[config.mk]
export PLATFORM = ihp-sg13g2
export DESIGN_NAME = button_wb_host_flat
export DESIGN_NICKNAME = d
export VERILOG_FILES = /design/src/rtl/button_wb_host_pkg.sv /design/src/rtl/wishbone_if.sv /design/src/rtl/button_wb_host_debouncer.sv /design/src/rtl/button_wb_host.sv /design/src/flat_wrapper.sv
export SDC_FILE = /design/constraint.sdc
export NUM_CORES = 1
export LEC_CHECK = 0
export BUFFER_PORTS_ARGS = -buffer_cell sg13g2_buf_2
export CAP_MARGIN = 15
export CORE_AREA = 18 18 162 165
export CTS_BUF_LIST = sg13g2_buf_8
export DETAILED_ROUTE_END_ITERATION = 10
export DIE_AREA = 0 0 180 183
export HOLD_SLACK_MARGIN = 0.08
export PLACE_DENSITY = 0.82
export SYNTH_ARGS = -nofsm -noshare
export SYNTH_HDL_FRONTEND = slang
export SYNTH_SLANG_ARGS = --single-unit
[constraint.sdc]
create_clock -name clk_i -period 1.65 [get_ports clk_i]
set_input_delay 0.165 -clock clk_i [delete_from_list [all_inputs] [get_ports clk_i]]
set_output_delay 0.165 -clock clk_i [all_outputs]
set_load 0.02 [all_outputs]
[src/rtl/button_wb_host_pkg.sv]
// Shared types for the push-button LED host: FSM encoding, button indices
// and the press-to-state update rule.
package types;

    typedef enum logic [1:0] {
        IDLE     = 2'd0,
        REQ      = 2'd1,
        WAIT_ACK = 2'd2
    } wb_host_state_t;

    localparam int NUM_BUTTONS = 4;
    localparam int BTN_INC     = 0;
    localparam int BTN_DEC     = 1;
    localparam int BTN_ROT     = 2;
    localparam int BTN_CLR     = 3;

    // Only the highest-priority event of a cycle is applied.
    function automatic logic [7:0] apply_press(input logic [7:0] cur, input logic [3:0] ev);
        logic [7:0] nxt;
        nxt = cur;
        if (ev[BTN_CLR]) begin
            nxt = 8'h00;
        end else if (ev[BTN_ROT]) begin
            nxt[7:4] = {cur[6:4], cur[7]};
        end else if (ev[BTN_DEC]) begin
            nxt[3:0] = cur[3:0] - 4'd1;
        end else if (ev[BTN_INC]) begin
            nxt[3:0] = cur[3:0] + 4'd1;
        end
        return nxt;
    endfunction

endpackage

[src/rtl/wishbone_if.sv]
// Pipelined Wishbone bus bundle with host and device views.
interface wishbone #(
    parameter int ADR_W = 32,
    parameter int DAT_W = 32
);
    logic             clk_i;
    logic             rst_i;
    logic [ADR_W-1:0] adr_o;
    logic [DAT_W-1:0] dat_o;
    logic [DAT_W-1:0] dat_i;
    logic             we_o;
    logic [DAT_W/8-1:0] sel_o;
    logic             stb_o;
    logic             cyc_o;
    logic             ack_i;
    logic             err_i;
    logic             rty_i;
    logic             stall_i;

    modport host (
        input  clk_i, rst_i, dat_i, ack_i, err_i, rty_i, stall_i,
        output adr_o, dat_o, we_o, sel_o, stb_o, cyc_o
    );

    modport device (
        input  clk_i, rst_i, adr_o, dat_o, we_o, sel_o, stb_o, cyc_o,
        output dat_i, ack_i, err_i, rty_i, stall_i
    );
endinterface

[src/rtl/button_wb_host_debouncer.sv]
// One button: two-flop synchroniser, stability counter, one-cycle pulse
// on each debounced rising edge.
module debouncer #(
    parameter int DEBOUNCE_CYCLES = 1_000_000
) (
    input  logic clk_i,
    input  logic rst_ni,
    input  logic raw_i,
    output logic rise_o
);
    localparam int CNT_W = $clog2(DEBOUNCE_CYCLES + 1);

    logic [1:0]       sync_q;
    logic [CNT_W-1:0] cnt_q;
    logic             level_q;
    logic             rise_q;

    always_ff @(posedge clk_i) begin
        if (!rst_ni) begin
            sync_q  <= '0;
            cnt_q   <= '0;
            level_q <= 1'b0;
            rise_q  <= 1'b0;
        end else begin
            sync_q <= {sync_q[0], raw_i};
            rise_q <= 1'b0;
            // Any sample matching the current level restarts the count.
            if (sync_q[1] == level_q) begin
                cnt_q <= '0;
            end else if (cnt_q == CNT_W'(DEBOUNCE_CYCLES - 1)) begin
                cnt_q   <= '0;
                level_q <= sync_q[1];
                rise_q  <= sync_q[1];
            end else begin
                cnt_q <= cnt_q + 1'b1;
            end
        end
    end

    assign rise_o = rise_q;
endmodule

[src/rtl/button_wb_host.sv]
// Debounced push-buttons edit an LED state word; every change is pushed
// to the LED device with a single Wishbone write.
//   state    | meaning
//   IDLE     | bus quiet; starts a write when a state change is pending
//   REQ      | cyc+stb asserted until the device stops stalling
//   WAIT_ACK | cyc held, waiting for ack/err/rty or timeout
module button_wb_host
    import types::*;
#(
    parameter int          DEBOUNCE_CYCLES = 1_000_000,
    parameter int          TIMEOUT_CYCLES  = 255,
    parameter logic [31:0] LED_ADDR        = 32'h0
) (
    input  logic       clk_i,
    input  logic       rst_ni,
    input  logic [3:0] buttons_i,
    wishbone.host      wb,
    output logic [7:0] state_o,
    output logic       bus_error_o
);
    localparam int TMR_W = $clog2(TIMEOUT_CYCLES + 1);

    wb_host_state_t fsm_q, fsm_d;
    logic [NUM_BUTTONS-1:0] press_ev;
    logic [7:0]       state_q, state_d;
    logic             pending_q, bus_error_q;
    logic [31:0]      dat_q, adr_q;
    logic             we_q;
    logic [3:0]       sel_q;
    logic [TMR_W-1:0] timer_q;
    logic             latch, load_timer, dec_timer, set_err, clr_err, cyc, stb, resp_ok;

    for (genvar i = 0; i < NUM_BUTTONS; i++) begin : g_btn
        debouncer #(.DEBOUNCE_CYCLES(DEBOUNCE_CYCLES)) u_deb (
            .clk_i  (clk_i),
            .rst_ni (rst_ni),
            .raw_i  (buttons_i[i]),
            .rise_o (press_ev[i])
        );
    end

    assign state_d = apply_press(state_q, press_ev);

    always_comb begin
        fsm_d      = fsm_q;
        latch      = 1'b0;
        load_timer = 1'b0;
        dec_timer  = 1'b0;
        set_err    = 1'b0;
        clr_err    = 1'b0;
        cyc        = 1'b0;
        stb        = 1'b0;
        // A response counts in REQ only on the cycle the strobe is accepted.
        resp_ok    = (fsm_q == WAIT_ACK) || (fsm_q == REQ && !wb.stall_i);
        case (fsm_q)
            IDLE: begin
                if (pending_q) begin
                    latch      = 1'b1;
                    load_timer = 1'b1;
                    fsm_d      = REQ;
                end
            end
            REQ, WAIT_ACK: begin
                cyc = 1'b1;
                stb = (fsm_q == REQ);
                if (resp_ok && wb.ack_i) begin
                    fsm_d   = IDLE;
                    clr_err = 1'b1;
                end else if (resp_ok && wb.err_i) begin
                    fsm_d   = IDLE;
                    set_err = 1'b1;
                end else if (resp_ok && wb.rty_i) begin
                    fsm_d      = REQ;
                    load_timer = 1'b1;
                end else if (timer_q == '0) begin
                    fsm_d   = IDLE;
                    set_err = 1'b1;
                end else begin
                    dec_timer = 1'b1;
                    if (resp_ok) fsm_d = WAIT_ACK;
                end
            end
            default: fsm_d = IDLE;
        endcase
    end

    always_ff @(posedge clk_i) begin
        if (!rst_ni) begin
            fsm_q       <= IDLE;
            state_q     <= 8'h00;
            pending_q   <= 1'b1;
            dat_q       <= '0;
            adr_q       <= '0;
            we_q        <= 1'b0;
            sel_q       <= '0;
            timer_q     <= '0;
            bus_error_q <= 1'b0;
        end else begin
            fsm_q   <= fsm_d;
            state_q <= state_d;
            // A press in the latch cycle must still trigger a follow-up write.
            if (|press_ev) pending_q <= 1'b1;
            else if (latch) pending_q <= 1'b0;
            if (latch) begin
                dat_q <= {24'h0, state_q};
                adr_q <= LED_ADDR;
                we_q  <= 1'b1;
                sel_q <= '1;
            end
            if (load_timer) timer_q <= TMR_W'(TIMEOUT_CYCLES - 1);
            else if (dec_timer) timer_q <= timer_q - 1'b1;
            if (set_err) bus_error_q <= 1'b1;
            else if (clr_err) bus_error_q <= 1'b0;
        end
    end

    assign wb.cyc_o    = cyc;
    assign wb.stb_o    = stb;
    assign wb.we_o     = we_q;
    assign wb.sel_o    = sel_q;
    assign wb.adr_o    = adr_q;
    assign wb.dat_o    = dat_q;
    assign state_o     = state_q;
    assign bus_error_o = bus_error_q;
endmodule

[src/flat_wrapper.sv]
// flat-port wrapper written by rule: the top's interface ports become plain ports
module button_wb_host_flat import types::*;
#(
    parameter int          DEBOUNCE_CYCLES = 1_000_000,
    parameter int          TIMEOUT_CYCLES  = 255,
    parameter logic [31:0] LED_ADDR        = 32'h0
)
  (clk_i, rst_ni, buttons_i, state_o, bus_error_o, wb_clk_i, wb_rst_i, wb_dat_i, wb_ack_i, wb_err_i, wb_rty_i, wb_stall_i, wb_adr_o, wb_dat_o, wb_we_o, wb_sel_o, wb_stb_o, wb_cyc_o);
  wishbone wb_i ();
  input  logic clk_i;
  input  logic rst_ni;
  input  logic [3:0] buttons_i;
  output logic [7:0] state_o;
  output logic bus_error_o;
  input wire logic [$bits(wb_i.clk_i)-1:0] wb_clk_i;
  input wire logic [$bits(wb_i.rst_i)-1:0] wb_rst_i;
  input wire logic [$bits(wb_i.dat_i)-1:0] wb_dat_i;
  input wire logic [$bits(wb_i.ack_i)-1:0] wb_ack_i;
  input wire logic [$bits(wb_i.err_i)-1:0] wb_err_i;
  input wire logic [$bits(wb_i.rty_i)-1:0] wb_rty_i;
  input wire logic [$bits(wb_i.stall_i)-1:0] wb_stall_i;
  output wire logic [$bits(wb_i.adr_o)-1:0] wb_adr_o;
  output wire logic [$bits(wb_i.dat_o)-1:0] wb_dat_o;
  output wire logic [$bits(wb_i.we_o)-1:0] wb_we_o;
  output wire logic [$bits(wb_i.sel_o)-1:0] wb_sel_o;
  output wire logic [$bits(wb_i.stb_o)-1:0] wb_stb_o;
  output wire logic [$bits(wb_i.cyc_o)-1:0] wb_cyc_o;
  assign wb_i.clk_i = wb_clk_i;
  assign wb_i.rst_i = wb_rst_i;
  assign wb_i.dat_i = wb_dat_i;
  assign wb_i.ack_i = wb_ack_i;
  assign wb_i.err_i = wb_err_i;
  assign wb_i.rty_i = wb_rty_i;
  assign wb_i.stall_i = wb_stall_i;
  assign wb_adr_o = wb_i.adr_o;
  assign wb_dat_o = wb_i.dat_o;
  assign wb_we_o = wb_i.we_o;
  assign wb_sel_o = wb_i.sel_o;
  assign wb_stb_o = wb_i.stb_o;
  assign wb_cyc_o = wb_i.cyc_o;
  button_wb_host #(.DEBOUNCE_CYCLES(DEBOUNCE_CYCLES), .TIMEOUT_CYCLES(TIMEOUT_CYCLES), .LED_ADDR(LED_ADDR)) u_core (.clk_i(clk_i), .rst_ni(rst_ni), .buttons_i(buttons_i), .wb(wb_i), .state_o(state_o), .bus_error_o(bus_error_o));
endmodule
## Word level (Yosys, flattened, before mapping)

Index checks and enable logic that the tools add are counted.
W data, S select, Z words.

| word-level totals | value |
|---|---|
| RAM bits | 0 |
| bits in latches | 0 |
| memories kept | 0 |
| output and inout port bits | 80 |
| flip-flop bits (word level) | 126 |
| logic and storage cells | 117 |
| memory bits (read-only) | 0 |
| input port bits | 44 |

| cells by class | value |
|---|---|
| order comparisons | 0 |
| shift-type cells | 0 |
| muxes and demuxes | 33 |
| $add $sub $neg | 7 |
| equal/unequal tests | 12 |
| div/mod/pow operators | 0 |
| $mul | 0 |
| reduce and logical (&&, ||, !) cells | 29 |
| bitwise gates (word level) | 10 |

Operator list:

| operator | count |
|---|---|
| $add A20 B1 Y20 const B | 4 |
| $eq A20 B20 Y1 const B | 4 |
| $reduce_or A3 Y1 | 8 |
| $mux W1 | 21 |
| $mux W8 | 2 |
| $mux W2 | 6 |
| $reduce_and A2 Y1 | 6 |
| $not A1 Y1 | 10 |
| $logic_not A8 Y1 | 1 |
| $mux W4 | 2 |
| $sub A8 B1 Y8 const B | 1 |
| $ne A6 B1 Y1 const B | 1 |
| $reduce_bool A2 Y1 | 3 |
| $reduce_or A2 Y1 | 3 |
| $reduce_or A5 Y1 | 1 |
| $add A4 B1 Y4 const B | 1 |
| $eq A1 B1 Y1 | 4 |
| $logic_and A1 B1 Y1 | 4 |
| $pmux W2 S2 | 1 |
| $sub A4 B1 Y4 const B | 1 |
| $eq A2 B1 Y1 const B | 1 |
| $eq A2 B2 Y1 const B | 1 |
| $logic_not A2 Y1 | 1 |
| $ne A2 B1 Y1 const B | 1 |
| other kinds (3) | 3 |

## Depth between registers and ports, before layout

Gate-level depths: netlist (run 1).

| depth | value |
|---|---|
| word-level depth | 10 |
| depth in mapped cells | 8 |
| mapped depth without buffers | 6 |

## Hierarchy

From an unflattened synthesis (run 1), not the netlist that was laid out.

| second synthesis, totals | value |
|---|---|
| cell total of the unflattened synthesis | 671 |
| area, all modules | 11,517.7 sq um |

Modules (own cells, without submodules):

| module | cells each | times used | area each (sq um) | sequential area each (sq um) |
|---|---|---|---|---|
| debouncer at u_core.g_btn[0].u_deb ... | 107 | 3 | 2,052.1 | 1,175.7 |
| button_wb_host | 227 | 1 | 3,147.9 | 1,420.7 |
| debouncer at u_core.g_btn[3].u_deb | 123 | 1 | 2,213.6 | 1,175.7 |

## Worst setup path before layout (run 1)

No wires, ideal clock.

| timing path | value |
|---|---|
| kind | register to register |
| from | register u_core.g_btn[2].u_deb.cnt_q[0] |
| to | register u_core.g_btn[2].u_deb.cnt_q[13] |
| buffers on the path | 3 |
| arrival | 1,062 ps |
| setup time | 120 ps |
| clock period less this slack | 1,182 ps |
| required time | 1,530 ps |
| slack | 468 ps |
| cell stages (with the launch flop) | 9 |
| path through | dfrbpq_1 nand4_1 buf_2 nor3_2 and4_1 or2_1 buf_4 buf_2 nor2_1 |

| between the ends | value |
|---|---|
| longest elaborated chain between the ends | 2 |
| elaborated cells between the ends (all ways) | 3 |
| classes of those cells | add/sub: 1; eq/ne: 1; reduce/logical: 1 |

RTL lines:

| what | RTL line | text |
|---|---|---|
| start, declared | button_wb_host_debouncer.sv:14 | `logic [CNT_W-1:0] cnt_q;` |
| start signal, assigned | button_wb_host_debouncer.sv:35 | `cnt_q <= cnt_q + 1'b1;` |
| parallel branches: the longest is 2 deep, another holds $add A20 B1 Y20 | - |  |

Parallel ways; which one is timed is not known.
A chain may end at the register's enable or synchronous reset.

## Worst setup path after layout (run 1)

| timing path | value |
|---|---|
| from | register u_core.g_btn[3].u_deb.cnt_q[0] |
| to | register u_core.g_btn[3].u_deb.cnt_q[19] |

| between the ends | value |
|---|---|
| longest elaborated chain between the ends | 2 |
| elaborated cells between the ends (all ways) | 3 |
| classes of those cells | add/sub: 1; eq/ne: 1; reduce/logical: 1 |

RTL lines:

| what | RTL line |
|---|---|
| start, declared | button_wb_host_debouncer.sv:14 |
| start signal, assigned | button_wb_host_debouncer.sv:35 |
| parallel branches: the longest is 2 deep, another holds $add A20 B1 Y20 | - |

Parallel ways; which one is timed is not known.

==> summary.md, run 1 <==
| Metric | Value |
|---|---|
| Status | complete, but fails checks |
| Failing checks | max-fanout violations |
| Cell taking the most area after synthesis | dfrbpq_1 |
| Largest cells by area after synthesis | dfrbpq_1, nor2_1, xnor2_1 |
| Pleak | about 490 nW |
| Vias in the first global route | roughly 4.7k |
| Pin count of the biggest net entering global routing | 17 |
| Initial antenna violation count | 0 |
| Achievable Freq | approximately 0.7 GHz |
| # placed instances | about 850 |
| Tap Count | 0 |
| Reg2reg end | u_core.g_btn[3].u_deb.cnt_q[19] |
| First-pass GRT wire length | between 20 and 30 mm |
| Total CTS buffers | roughly 50 |
| Cell with the most instances after synthesis | dfrbpq_1 |
| Share of cells above drive strength 1 | 10.0% |
| CP Capture Type | register |
| Max FO, Critical Path | 5 |
| First-pass DRT Iterations | 4 |
| Register-to-Register Setup Slack | 220 ps |
| Clk_skew | roughly 8.4 ps |
| Initial Utilization | between 50% and 60% |
| CTS tree | built |
| Total vias in the final route | around 4.5k |
| Crit path DAT | approximately 1600 ps |
| Flops & latches, synth | roughly 130 |
| Antenna viol nets, final | 0 |
| Pins Over Slew Limit | 0 |
| Max-slew headroom | a little over four fifths |
| Max Cap Viol | 0 |
| DRT Wirelength | 16.7 mm |
| PwrDens | 552 mW/mm² |
| Endpoint, Worst Hold | u_core.bus_error_o |
| Final setup vio count | 0 |
| Clock Latency Late Sink | around 300 ps |
| All-Layer GR Usage | under 10% |
| Routed vias/inst | around 5 |
| HPWL after DPL | roughly 12 mm |
| CTS sink count | roughly 130 |
| Drt drc | 0 |
| Max-fanout violation count | 1 |
| Post-CTS Setup Repair Bufs | 0 |
| Power share of the clock group | about two fifths |
| Psw | roughly 1.3 mW |
| DIE WIDTH | roughly 180 µm |
| Die ar. | around 0.033 mm² |
| RSZ-0062 raised after global routing | false |
| Max H-tree Level | 5 |
| Hold crit path type | input pin to register |
| Reg2Reg Launch Point | u_core.g_btn[3].u_deb.cnt_q[0] |
| Internal power | around 6.5 mW |
| Worst setup SP type | register |
| Fin crit share | between 80 and 90% |
| Core Area | roughly 0.021 mm² |
| Filler instances | about 980 |
| Hold path start | wb_err_i |
| Io pins | about 120 |
| Post-synth top area share | 52.8% |
| Critical path class | register to register |
| Gr ovfl total | 0 |
| Setup TNS Final | 0 ps |
| Post-route minimum period | 1430 ps |
| Max Root-Sink Buffers | 3 |
| Req. time, crit path | roughly 1800 ps |
| Syn_area_per_cell | around 17 µm² |
| Seq pwr share | between 50% and 60% |
| Maximum VDD drop | roughly 5500 µV |
| Antenna diodes | 0 |
| Top cells by count, synth | dfrbpq_1, nor2_1, buf_1 |
| Port Buffers | 33 |
| Mapped Cells | between 600 and 700 |
| Post-route core utilization | about two thirds |
| Synth unique cells | 34 |
| Iteration-0 DRC Markers | roughly 200 |
| Nets@finish | between 900 and 1k |
| Layout Cells excl Fill | about 910 |
| Average wire per standard cell | ~18 µm |
| Clock Pin Slew Worst Setup and Hold Paths | around 20 ps |
| Logic pwr share | a little over 4% |
| Height of the die | 183 µm |
| Final hold viol count | 0 |
| Ys flop type | dfrbpq_1 |
| Area grow syn2layout | 20.3% |
| Synth warn | 1 |
| Worst Reg-to-Reg Cells | 5 |
| GP Congestion | ~0.55 |
| Row cnt | 38 |
| Hold path depth | 3 |
| Sequential fraction of the synthesis area | a little over half |
| Sw frac | between 10% and 20% |
| Clk Tree Root Cell | buf_8 |
| Mapped cell area | around 0.012 mm² |
| Worst slew pin tran | 389 ps |
## area by class of cell
cell class                      count  area (µm²)  area share [%]
Sequential cell                   125        6120            43.9
Timing Repair Buffer               72         648            4.64
Inverter                           30         163            1.17
Tie cell                          181        1310            9.41
Multi-Input combinational cell    449        4540            32.5
Clock inverter                      3        16.3           0.117
Clock buffer                       49        1160            8.28
## power groups by stage
| stage | clock network [mW] | logic [mW] | registers (mW) |
|---|---|---|---|
| 2_1_floorplan | 0 | 0.268 | 4.25 |
| 3_5_place_dp | 0 | 0.295 | 4.26 |
| 5_1_grt | 3.37 | 0.354 | 4.23 |
| 6_report | 3.17 | 0.316 | 4.23 |
| 3_3_place_gp | 0 | 0.290 | 4.25 |
| 4_1_cts | 3.20 | 0.303 | 4.23 |
## layout by cell type, fill, tap and decap left out
master and count:
a21o_1 1, a21oi_1 26, a21oi_2 1, a221oi_1 2
and2_1 11, and3_1 11, and4_1 10, buf_1 31
buf_2 35, buf_8 50, dfrbpq_1 125, dlygate4sd3_1 5
inv_1 33, mux2_1 2, nand2_1 56, nand2b_1 11
nand3_1 33, nand3b_1 8, nand4_1 28, nor2_1 97
nor2_2 1, nor2b_1 6, nor3_1 13, nor3_2 2
nor4_1 20, nor4_2 2, o21ai_1 16, or2_1 7
or3_1 3, or4_1 1, tiehi 125, tielo 56
xnor2_1 44, xor2_1 37
## per-layer routing
| layer | vias to the layer above | routed length, µm | track usage [%] |
|---|---|---|---|
| Metal2 | 1866 | 9520 | 18.7 |
| Metal5 | - | 5 | 0 |
| Metal1 | 2615 | - | - |
| Metal4 | 2 | 231 | 0 |
| Metal3 | 61 | 6910 | 10.3 |
## worst max path at each step
| stage | startpoint | to | slack (ps) |
|---|---|---|---|
| after CTS | u_core.g_btn[3].u_deb.cnt_q[0] | u_core.g_btn[3].u_deb.cnt_q[17] | 210 |
| after global routing | u_core.g_btn[3].u_deb.cnt_q[0] | u_core.g_btn[3].u_deb.cnt_q[17] | 80 |
| after floorplan | u_core.g_btn[2].u_deb.cnt_q[0] | u_core.g_btn[2].u_deb.cnt_q[13] | 470 |
| after global placement | u_core.g_btn[0].u_deb.cnt_q[0] | u_core.g_btn[0].u_deb.cnt_q[7] | 260 |
| after detailed placement | u_core.g_btn[3].u_deb.cnt_q[0] | u_core.g_btn[3].u_deb.cnt_q[17] | 230 |
| final | u_core.g_btn[3].u_deb.cnt_q[0] | u_core.g_btn[3].u_deb.cnt_q[19] | 220 |
## per-stage QoR
| stage | power, mW | setup WS, ps | area, µm² | hold slack, ps |
|---|---|---|---|---|
| floorplan | 4.52 | 468 | 12900 | 249 |
| global placement | 4.54 | 262 | 12700 | 252 |
| detailed placement | 4.55 | 234 | 12700 | 252 |
| CTS | 7.73 | 213 | 14000 | 95.1 |
| global route | 7.96 | 78.1 | 14000 | 89.1 |
| finish | 7.71 | 216 | 14000 | 113 |
## logic make-up after synthesis
group / count (synthesis) / synth area share (%)
buf+inv: 121 / 7.94
other cells: 2 / 0.125
xor+xnor: 81 / 10.1
simple gates: 320 / 24.9
mux: 2 / 0.313
compound gates: 46 / 3.77
flops: 125 / 52.8
## worst max-delay path, cell delays in order, from the launching register on
cell and delay (ps):
dfrbpq_1 220, nand4_1 210, nor4_1 390, nand3_1 240, or3_1 170, a21oi_1 70
## sequential cells by signal, indices dropped and copies added, names as in the netlist, 2 cells and up
signal                      flops
u_core.g_btn.u_deb.cnt_q       80
u_core.g_btn.u_deb.sync_q       8
u_core.state_o                  8
u_core.timer_q                  8
u_core.wb.dat_o                 8
u_core.g_btn.u_deb.level_q      4
u_core.g_btn.u_deb.rise_o       4
u_core.fsm_q                    2
## timing repair
action,4_1_cts,5_1_grt
hold buffers,5,0
endpoints found under the hold margin,5,0
resized for setup,0,0
No activity file was read; power rests on OpenSTA's default activity.
==> inputs of run 2 (changes only) <==
--- a/config.mk
+++ b/config.mk
@@ -13,6 +13,7 @@
 export DIE_AREA = 0 0 180 183
 export HOLD_SLACK_MARGIN = 0.08
 export PLACE_DENSITY = 0.82
+export REMOVE_ABC_BUFFERS = 1
 export SYNTH_ARGS = -nofsm -noshare
 export SYNTH_HDL_FRONTEND = slang
 export SYNTH_SLANG_ARGS = --single-unit
==> run 2 against run 1 <==
  * The flow still finishes with violations (max-fanout violations)
  * Critical path type unchanged
  * Cell area fell by 0.29%
  * Die area did not move
  * Highest routed layer is now Metal4
  * Combinational power barely moved
  * Largest cell class unchanged
  * Sequential power barely moved
==> summary.md, run 2 (synthesis gave the netlist of run 1 again) <==
| Metric | Value |
|---|---|
| Area grow syn2layout | 20.0% (was 20.3%) |
| CTS sink count | 125 (unchanged) |
| Core Area | 0.0206 mm² (unchanged) |
| Metal3 wire length | 7.39 mm (was 6.91 mm) |
| Average wire per standard cell | 18.6 µm (was 18.3 µm) |
| Final setup vio count | 0 (unchanged) |
| Total CTS buffers | 49 (unchanged) |
| Max Cap Viol | 0 (unchanged) |
| Top sig layer | Metal4 (was Metal5) |
| Nets@finish | 949 (was 952) |
| Clock Pin Slew Worst Setup and Hold Paths | 20 ps (about the same) |
| Worst setup SP type | register (unchanged) |
| Pleak | 488 nW (was 489 nW) |
| Hold crit path type | input pin to register (unchanged) |
| Row cnt | 38 (unchanged) |
| Status | complete, but fails checks (unchanged) |
| Post-CTS Setup Repair Bufs | 0 (unchanged) |
| Setup TNS Final | 0 ps (unchanged) |
| Post-route minimum period | 1470 ps (was 1430 ps) |
| Critical-path top delay cell | nand4_1 (was nor4_1) |
| Reg2reg end | u_core.g_btn[3].u_deb.cnt_q[11] (was u_core.g_btn[3].u_deb.cnt_q[19]) |
| Wire length on Metal2 | 9.17 mm (was 9.52 mm) |
| Tap Count | 0 (unchanged) |
| Drt drc | 0 (unchanged) |
| # placed instances | 849 (was 852) |
| Die ar. | 0.0329 mm² (unchanged) |
| First-pass GRT wire length | 27.8 mm (about the same) |
| Post-route core utilization | 67.5% (was 67.7%) |
| Pre-CTS WS | 204 ps (was 234 ps) |
| Critical path buffers and inverters | 2 (was 0) |
| Port Buffers | 33 (unchanged) |
| Achievable Freq | 0.680 GHz (was 0.697 GHz) |
| CP most frequent cell | buf_1 |
| Clock Latency Late Sink | 290 ps (was 300 ps) |
| CP Capture Type | register (unchanged) |
| Largest Register | u_core.g_btn.u_deb.cnt_q (unchanged) |
| Clk Tree Root Cell | buf_8 (unchanged) |
| Filler instances | 990 (was 984) |
| Crit path DAT | 1630 ps (was 1600 ps) |
| Power Total | 7.70 mW (was 7.71 mW) |
| Failing checks | max-fanout violations (unchanged) |
| Finished Cell Area | 0.0139 mm² (was 0.0140 mm²) |
| Vias in the first global route | 4,634 (was 4,662) |
| Top Family by Delay on Critical Path | simple AND/OR/NAND/NOR gates (unchanged) |
| Crit path launch | u_core.g_btn[3].u_deb.cnt_q[0] (unchanged) |
| Flip-flop count of the largest register after layout | 80 (unchanged) |
| Cts hold-fix bufs | 5 (unchanged) |
| Pin count of the biggest net entering global routing | 17 (unchanged) |
| RSZ-0062 raised after global routing | false (unchanged) |
| Fin crit share | 89.1% (was 86.9%) |
| Iteration-0 DRC Markers | 225 (was 197) |
| HPWL after DPL | 12.4 mm (about the same) |
| Share of cells above drive strength 1 | 9.82% (was 10.0%) |
| Max-slew headroom | 85.6% (was 84.5%) |
| Initial antenna violation count | 0 (unchanged) |
| Worst Reg-to-Reg Cells | 7 (was 5) |
| First-pass DRT Iterations | 4 (unchanged) |
| GP Congestion | 0.558 (was 0.548) |
| Worst slew pin tran | 362 ps (was 389 ps) |
| CTS tree | built (unchanged) |
| Register-to-Register Setup Slack | 180 ps (was 220 ps) |
| Clk_skew | 5.23 ps (was 8.44 ps) |
| Max Root-Sink Buffers | 3 (unchanged) |
| Final hold viol count | 0 (unchanged) |
| Final WS setup | 180 ps (was 216 ps) |
| PwrDens | 553 mW/mm² (was 552 mW/mm²) |
| Gr ovfl total | 0 (unchanged) |
| Setup crit end | u_core.g_btn[3].u_deb.cnt_q[11] (was u_core.g_btn[3].u_deb.cnt_q[19]) |
| Total vias in the final route | 4,596 (was 4,544) |
| Most frequent cells in the layout | dfrbpq_1, tiehi, nor2_1 (unchanged) |
| Antenna diodes | 0 (unchanged) |
| Max H-tree Level | 5 (unchanged) |
| Antenna viol nets, final | 0 (unchanged) |
| DIE WIDTH | 180 µm (unchanged) |
| Layout Cells excl Fill | 906 (was 909) |
| Final Hold Slack | 97.4 ps (was 113 ps) |
| Worst path cell trace | nand4_1, nor4_1, buf_1, buf_1, nand3_1, xor2_1, nor2_1 (was nand4_1, nor4_1, nand3_1, or3_1, a21oi_1) |
| DP Area | 0.0127 mm² (about the same) |
| Max-fanout violation count | 1 (unchanged) |
| Pins Over Slew Limit | 0 (unchanged) |
| Biggest cell delay along the critical path | 290 ps (was 390 ps) |
| Routed vias/inst | 5.07 (was 5.00) |
| DRT Wirelength | 16.9 mm (was 16.7 mm) |
| Height of the die | 183 µm (unchanged) |
| Reg2Reg Launch Point | u_core.g_btn[3].u_deb.cnt_q[0] (unchanged) |
| All-Layer GR Usage | 7.03% (was 6.97%) |
| Maximum VDD drop | 6830 µV (was 5520 µV) |
| Io pins | 124 (unchanged) |
| Critical path class | register to register (unchanged) |
| Max FO, Critical Path | 7 (was 5) |
| Initial Utilization | 56.3% (unchanged) |
| Critical path depth in cells | 7 (was 5) |
| Post-CTS sizing | 0 (unchanged) |
| Req. time, crit path | 1810 ps (was 1820 ps) |
| Routed wl Metal4 | 335 µm (was 231 µm) |
-- run 2: cell count changes in the layout (fill, tap and decap cells not counted) --
cell   before  now
buf_1      31   30
buf_2      35   34
buf_8      50   49
-- run 2: worst min-delay path by stage --
stage	from	end	slack, ps	cells past startpoint
5_1_grt	rst_ni	u_core.g_btn[2].u_deb.sync_q[1]	90	2
4_1_cts	rst_ni	u_core.g_btn[2].u_deb.sync_q[1]	90	2
3_3_place_gp	u_core.g_btn[0].u_deb.sync_q[0]	u_core.g_btn[0].u_deb.sync_q[1]	250	1
3_5_place_dp	u_core.g_btn[0].u_deb.sync_q[0]	u_core.g_btn[0].u_deb.sync_q[1]	250	1
6_report	rst_ni	u_core.g_btn[2].u_deb.sync_q[0]	100	2
2_1_floorplan	u_core.g_btn[0].u_deb.sync_q[0]	u_core.g_btn[0].u_deb.sync_q[1]	250	1
-- run 2: power by group --
| group | internal [mW] | switching, mW | total [mW] |
|---|---|---|---|
| registers | 4.19 | 0.0398 | 4.23 |
| logic | 0.0975 | 0.220 | 0.317 |
| clock network | 2.17 | 0.989 | 3.16 |
-- run 2: cell type report --
| cell class | instances | area, µm² | area share (%) |
|---|---|---|---|
| Multi-Input combinational cell | 449 | 4540 | 32.6 |
| Tie cell | 181 | 1310 | 9.43 |
| Clock inverter | 3 | 16.3 | 0.117 |
| Inverter | 30 | 163 | 1.17 |
| Clock buffer | 49 | 1160 | 8.30 |
| Sequential cell | 125 | 6120 | 44.0 |
| Timing Repair Buffer | 69 | 608 | 4.37 |
-- run 2: metal layers --
metal / GRT usage [%] / up-vias
Metal1: - / 2594
Metal2: 18.2 / 1941
Metal3: 10.9 / 61
Metal4: 0 / 0
Metal5: 0 / -
